### config.mk
export PLATFORM = asap7
export DESIGN_NAME = uart_frame_ctrl
export DESIGN_NICKNAME = d
export VERILOG_FILES = /design/src/rtl/uart_frame_pkg.sv /design/src/rtl/uart_frame_timeout.sv /design/src/rtl/uart_frame_ctrl.sv
export SDC_FILE = /design/constraint.sdc
export NUM_CORES = 1
export LEC_CHECK = 0
export ABC_AREA = 1
export BUFFER_PORTS_ARGS = -buffer_cell BUFx2_ASAP7_75t_R
export CAP_MARGIN = 20
export CORE_ASPECT_RATIO = 0.6
export CORE_MARGIN = 2.5
export CORE_UTILIZATION = 30
export CORNER = TC
export CTS_CLUSTER_DIAMETER = 8
export DETAILED_ROUTE_END_ITERATION = 12
export PLACE_DENSITY_LB_ADDON = 0.15
export SLEW_MARGIN = 20
export SYNTH_ARGS = -nofsm -noshare
export SYNTH_HDL_FRONTEND = slang
export SYNTH_SLANG_ARGS = --single-unit
export TNS_END_PERCENT = 1
### constraint.sdc
# times in ps, capacitances in fF
create_clock -name clock -period 270 [get_ports clock]
set_clock_uncertainty 10 [all_clocks]
set_input_delay 13.5 -clock clock [delete_from_list [all_inputs] [get_ports clock]]
set_output_delay 13.5 -clock clock [all_outputs]
set_load 2 [all_outputs]
### src/rtl/uart_frame_pkg.sv
// Shared types and constants for the UART frame sequencer.
// Optional checksum byte is enabled by defining UART_FRAME_CHK_EN.
package uart_frame_pkg;

   typedef enum logic [2:0] {
      S_HUNT,
      S_ID_HI,
      S_ID_LO,
      S_DLC,
      S_DATA,
      S_CHK,
      S_ISSUE
   } state_t;

   localparam logic [2:0] ERR_NONE     = 3'd0;
   localparam logic [2:0] ERR_BAD_DLC  = 3'd1;
   localparam logic [2:0] ERR_CHECKSUM = 3'd2;
   localparam logic [2:0] ERR_TIMEOUT  = 3'd3;
   localparam logic [2:0] ERR_OVERRUN  = 3'd4;

   localparam logic [7:0] SYNC_DEFAULT = 8'hAA;
   localparam logic [3:0] MAX_DLC      = 4'd8;

   function automatic logic is_timed(state_t s);
      return (s == S_ID_HI) || (s == S_ID_LO) || (s == S_DLC) ||
             (s == S_DATA)  || (s == S_CHK);
   endfunction

endpackage

### src/rtl/uart_frame_timeout.sv
// Inter-byte timeout counter for the UART frame sequencer.
// expired is high while enabled and the count sits at TIMEOUT_CYCLES-1.
module uart_frame_timeout #(
   parameter int TIMEOUT_CYCLES = 100000
) (
   input  logic clock,
   input  logic reset,
   input  logic clear,
   input  logic enable,
   output logic expired
);

   localparam int CW = (TIMEOUT_CYCLES > 2) ? $clog2(TIMEOUT_CYCLES) : 1;
   localparam logic [CW-1:0] LAST = CW'(TIMEOUT_CYCLES - 1);

   logic [CW-1:0] count;

   assign expired = enable && (count == LAST);

   always_ff @(posedge clock or posedge reset) begin
      if (reset) begin
         count <= '0;
      end else if (clear) begin
         count <= '0;
      end else if (enable && !expired) begin
         count <= count + 1'b1;
      end
   end

endmodule

### src/rtl/uart_frame_ctrl.sv
// UART byte stream to CAN frame request sequencer with error reporting.
// Define UART_FRAME_CHK_EN to require a trailing XOR checksum byte.
module uart_frame_ctrl
   import uart_frame_pkg::*;
#(
   parameter int         TIMEOUT_CYCLES = 100000,
   parameter logic [7:0] SYNC_BYTE      = SYNC_DEFAULT
) (
   input  logic        clock,
   input  logic        reset,
   input  logic [7:0]  rx_data,
   input  logic        rx_ready,
   output logic        frame_valid,
   input  logic        frame_ready,
   output logic [10:0] can_id,
   output logic [3:0]  can_dlc,
   output logic [63:0] can_data,
   output logic        err_pulse,
   output logic [2:0]  err_code,
   output logic        busy
);

`ifdef UART_FRAME_CHK_EN
   localparam state_t AFTER_DATA = S_CHK;
`else
   localparam state_t AFTER_DATA = S_ISSUE;
`endif

   state_t     state, state_next;
   logic       rx_q;
   logic       ev;
   logic [2:0] idx;
   logic       last_data;
   logic       expired;
   logic       err_set;
   logic [2:0] err_next;
   logic       tmo_clear;
   logic       tmo_en;

   assign ev          = rx_ready && !rx_q;
   assign last_data   = ({1'b0, idx} == (can_dlc - 4'd1));
   assign frame_valid = (state == S_ISSUE);
   assign busy        = (state != S_HUNT);
   assign tmo_en      = is_timed(state);
   assign tmo_clear   = ev || !tmo_en;

   uart_frame_timeout #(
      .TIMEOUT_CYCLES(TIMEOUT_CYCLES)
   ) u_timeout (
      .clock  (clock),
      .reset  (reset),
      .clear  (tmo_clear),
      .enable (tmo_en),
      .expired(expired)
   );

`ifdef UART_FRAME_CHK_EN
   logic [7:0] acc;

   always_ff @(posedge clock or posedge reset) begin
      if (reset) begin
         acc <= '0;
      end else if (ev) begin
         if (state == S_HUNT && rx_data == SYNC_BYTE) begin
            acc <= '0;
         end else if (state inside {S_ID_HI, S_ID_LO, S_DLC, S_DATA}) begin
            acc <= acc ^ rx_data;
         end
      end
   end
`endif

   always_comb begin
      state_next = state;
      err_set    = 1'b0;
      err_next   = ERR_NONE;
      unique case (state)
         S_HUNT: begin
            if (ev && rx_data == SYNC_BYTE) state_next = S_ID_HI;
         end
         S_ID_HI: begin
            if (ev) state_next = S_ID_LO;
         end
         S_ID_LO: begin
            if (ev) state_next = S_DLC;
         end
         S_DLC: begin
            if (ev) begin
               if (rx_data > {4'd0, MAX_DLC}) begin
                  err_set    = 1'b1;
                  err_next   = ERR_BAD_DLC;
                  state_next = S_HUNT;
               end else if (rx_data == 8'd0) begin
                  state_next = AFTER_DATA;
               end else begin
                  state_next = S_DATA;
               end
            end
         end
         S_DATA: begin
            if (ev && last_data) state_next = AFTER_DATA;
         end
`ifdef UART_FRAME_CHK_EN
         S_CHK: begin
            if (ev) begin
               if (rx_data == acc) begin
                  state_next = S_ISSUE;
               end else begin
                  err_set    = 1'b1;
                  err_next   = ERR_CHECKSUM;
                  state_next = S_HUNT;
               end
            end
         end
`endif
         S_ISSUE: begin
            if (frame_ready) state_next = S_HUNT;
            if (ev) begin
               err_set  = 1'b1;
               err_next = ERR_OVERRUN;
            end
         end
         default: state_next = S_HUNT;
      endcase
      // a byte arriving in the expiry cycle takes precedence
      if (expired && !ev) begin
         err_set    = 1'b1;
         err_next   = ERR_TIMEOUT;
         state_next = S_HUNT;
      end
   end

   always_ff @(posedge clock or posedge reset) begin
      if (reset) begin
         state     <= S_HUNT;
         rx_q      <= 1'b0;
         idx       <= '0;
         can_id    <= '0;
         can_dlc   <= '0;
         can_data  <= '0;
         err_pulse <= 1'b0;
         err_code  <= ERR_NONE;
      end else begin
         state     <= state_next;
         rx_q      <= rx_ready;
         err_pulse <= err_set;
         if (err_set) err_code <= err_next;
         if (ev) begin
            case (state)
               S_HUNT: begin
                  if (rx_data == SYNC_BYTE) can_data <= '0;
               end
               S_ID_HI: can_id[10:8] <= rx_data[2:0];
               S_ID_LO: can_id[7:0]  <= rx_data;
               S_DLC: begin
                  if (rx_data <= {4'd0, MAX_DLC}) begin
                     can_dlc <= rx_data[3:0];
                     idx     <= '0;
                  end
               end
               S_DATA: begin
                  can_data[{idx, 3'b000} +: 8] <= rx_data;
                  idx <= idx + 3'd1;
               end
               default: ;
            endcase
         end
      end
   end

endmodule

==> results.cfg <==
[final_layout]
multi_input_area_sq_um = 34.3
diodes = 0
area.growth.synth_to_final_pct = 27.3
utilization_pct = 39.7
layout-drive-gt1-share_pct = 27.9
num-nets-final = 883
nFillCells = 1371
area.sequential_sq_um = 40.6

[synth]
syn-mean-instance-area_sq_um = 0.138
ys_top_cells_by_area = DFFASRHQNx1 (49%), OAI21x1 (10%), INVx1 (6.8%)
synth.most_common_cell = INVx1
synth_area_sq_um = 83.0
yosysUniqueCellTypes = 31
yosys.area.top_type = DFFASRHQNx1
async_reset_ff_share_pct = 100
synth_seq_cells = 107
synthCells = 600
synth_common_cells = INVx1 (130), DFFASRHQNx1 (107), OAI21x1 (71), OR3x1 (49), NAND2x1 (44)
yosysWarnings = 1
synthFlopType = DFFASRHQNx1
synth_top_area_share_pct = 48.8
ys_seq_area_share_pct = 48.8

[grt]
grt_first_pass_wirelength_mm = 3.33
grt_overflow_total = 0
first_global_vias = 5679
grt_max_degree = 50
grt_usage_pct = 5.62

[sta]
holdWs_ps = 6.03
setup_violations = 7
post-route-period-util_pct = 101
finalWorstPathRequiredPeriod_ps = 272
clock.fmax_mhz = 3670
slew_headroom_pct = 67.7
finalHoldViolations = 0
slew_viol_final = 0
postLayoutSetupSlackWorst_ps = -2.23
worstMarginPinSlew_ps = 103
grt_setup_unrepaired = true

[floorplan]
io_pins = 97
core.rowCount = 46
core_area_sq_um = 266
start_util_pct = 31.2
die-width_microns = 26.5
die_h_microns = 17.9
dieArea_sq_um = 474

[clock_tree]
h-tree-depth = 3
cts_buffers = 9
clk_pin_slew_ps = 21
clk_path_buf_depth = 2
clkLatencyLatePin_ps = 59
cts_tree = done
root_buffer = BUFx8
clock-sinks = 107

[power]
p_comb_share_pct = 42.5
p_leak_nw = 84.0
internal-power_w = 0.00112
p_switching_w = 0.000739
p_total_w = 0.00186
clkPwrFrac_pct = 17.0
p_seq_share_pct = 40.5
switching_share_pct = 39.7
power_density_nw_per_um2 = 17600
peakVddDrop_uv = 5390

[routing]
vias_per_cell = 6.35
ant_nets = 0
drc = 0
wirelength_mm = 2.19
vias = 6143
dr_wl_m4_microns = 215
wl_per_cell_microns = 2.26
drtPass1Iterations = 4
wl_m3_microns = 943
drt_iter0_drc = 131
routedLengthm2_microns = 982

[place]
dp_slack_ps = -8.63
globalplace.congestion = 0.537
portBuffers = 96
hpwl_mm = 1.72

[hold_path]
hp-class = in -> reg

[outcome]
violations = setup timing
outcome = finished, violations left

[critical_path]
start_kind = flop
path_cells = BUFx3, NOR2x1, NOR2x1, AND2x2, NAND2x1, BUFx3, NOR2x1, AO31x2
cp_slowest_cell = DFFASRHQNx1
critPathCaptureType = flop
critPathMaxFanout = 5
critPathArrivalTime_ps = 302
crit_type = reg -> reg
cp.required_ps = 300
critPathMaxStageDelay_ps = 74
cp_common_cell = NOR2x1

[job]
drv_cap = 0
==> cell families after synthesis <==
group / count (synthesis) / share of synthesized area, %
buffers and inverters: 159 / 10.0
AOI/OAI and AO/OA: 128 / 17.5
other: 1 / 0.0527
DFF: 107 / 48.8
xor gates and xnor gates: 6 / 1.16
and+or+nand+nor: 199 / 22.5
==> layout by cell type (no fill, tap or decap), drive strengths merged <==
cell type	instances
AND3	28
OAI22	7
OR4	2
OA21	8
AO31	1
OR2	4
AO22	1
NOR2	42
BUF	190
NAND2	48
AND4	4
AOI21	9
AND2	15
AOI211	3
OAI21	71
XNOR2	1
NAND3	7
XOR2	5
TIEHI	107
DFFASRHQN	107
OR3	49
INV	139
AO21	28
==> layout make-up <==
| class | count | area share [%] |
|---|---|---|
| Clock inverter | 6 | 0.565 |
| Tap cell | 92 | 2.54 |
| Sequential cell | 107 | 38.4 |
| Timing Repair Buffer | 180 | 14.4 |
| Clock buffer | 10 | 1.65 |
| Inverter | 133 | 5.60 |
| Tie cell | 107 | 4.43 |
| Multi-Input combinational cell | 333 | 32.4 |
==> flip-flops by register name (all words and copies together), names as in the netlist <==
register and flops:
err_pulse 1, err_code 3, can_id 11, u_timeout.count 17, idx 3, state 3, can_dlc 4, rx_q 1
can_data 64
==> power groups by stage <==
stage,clock network (W),registers (W),logic (W)
6_report,0.000317,0.000754,0.000792
5_1_grt,0.000338,0.000766,0.000846
4_1_cts,0.000323,0.000756,0.000808
3_5_place_dp,0,0.000768,0.000793
2_1_floorplan,0,0.000743,0.000490
3_3_place_gp,0,0.000766,0.000786
==> what timing repair did <==
item	4_1_cts	5_1_grt
setup buffers	2	0
gates resized for setup	3	5
endpoints found under the hold margin	43	0
hold buffers	23	0
pin swaps	4	10
endpoints found under the setup margin	37	93
==> routing by layer <==
metal  vias up  GRT usage [%]  share of wire [%]
M6           0              0                  0
M3         319           9.96                 43
M1        2314              -                  -
M7           -              0                  0
M2        3446           14.0                 45
M5           0          0.998                2.1
M4          64           2.50                9.8
==> critical path, delay by kind of cell (launching register included) <==
kind,cells,cell delay (ps)
AND/OR/NAND/NOR,5,88
flip-flops,1,74
buffers and inverters,2,46
AO/OA/AOI/OAI,1,33
==> worst paths after layout <==
| check | start | endpoint | slack (ps) | depth (start not counted) |
|---|---|---|---|---|
| worst max-delay path | state[2] | err_code[1] | -2 | 8 |
| worst min-delay path | rx_data[3] | can_data[35] | 6 | 5 |
| worst max register to register | state[2] | err_code[1] | -2 | 8 |
| worst min register to register | can_data[3] | can_data[3] | 46 | 1 |
| max in group asynchronous | reset | u_timeout.count[7] | 192 | 5 |
| min in group asynchronous | reset | can_id[7] | 10 | 5 |
==> through the flow <==
step,instance area (sq um),cells,setup TNS (ps)
2_1_floorplan,87.7,706,-374
3_3_place_gp,101,927,-11.1
3_5_place_dp,101,927,-211
4_1_cts,105,968,-6.26
5_1_grt,106,968,-492
6_report,106,968,-8.46
(Power assumes the default switching activity.)
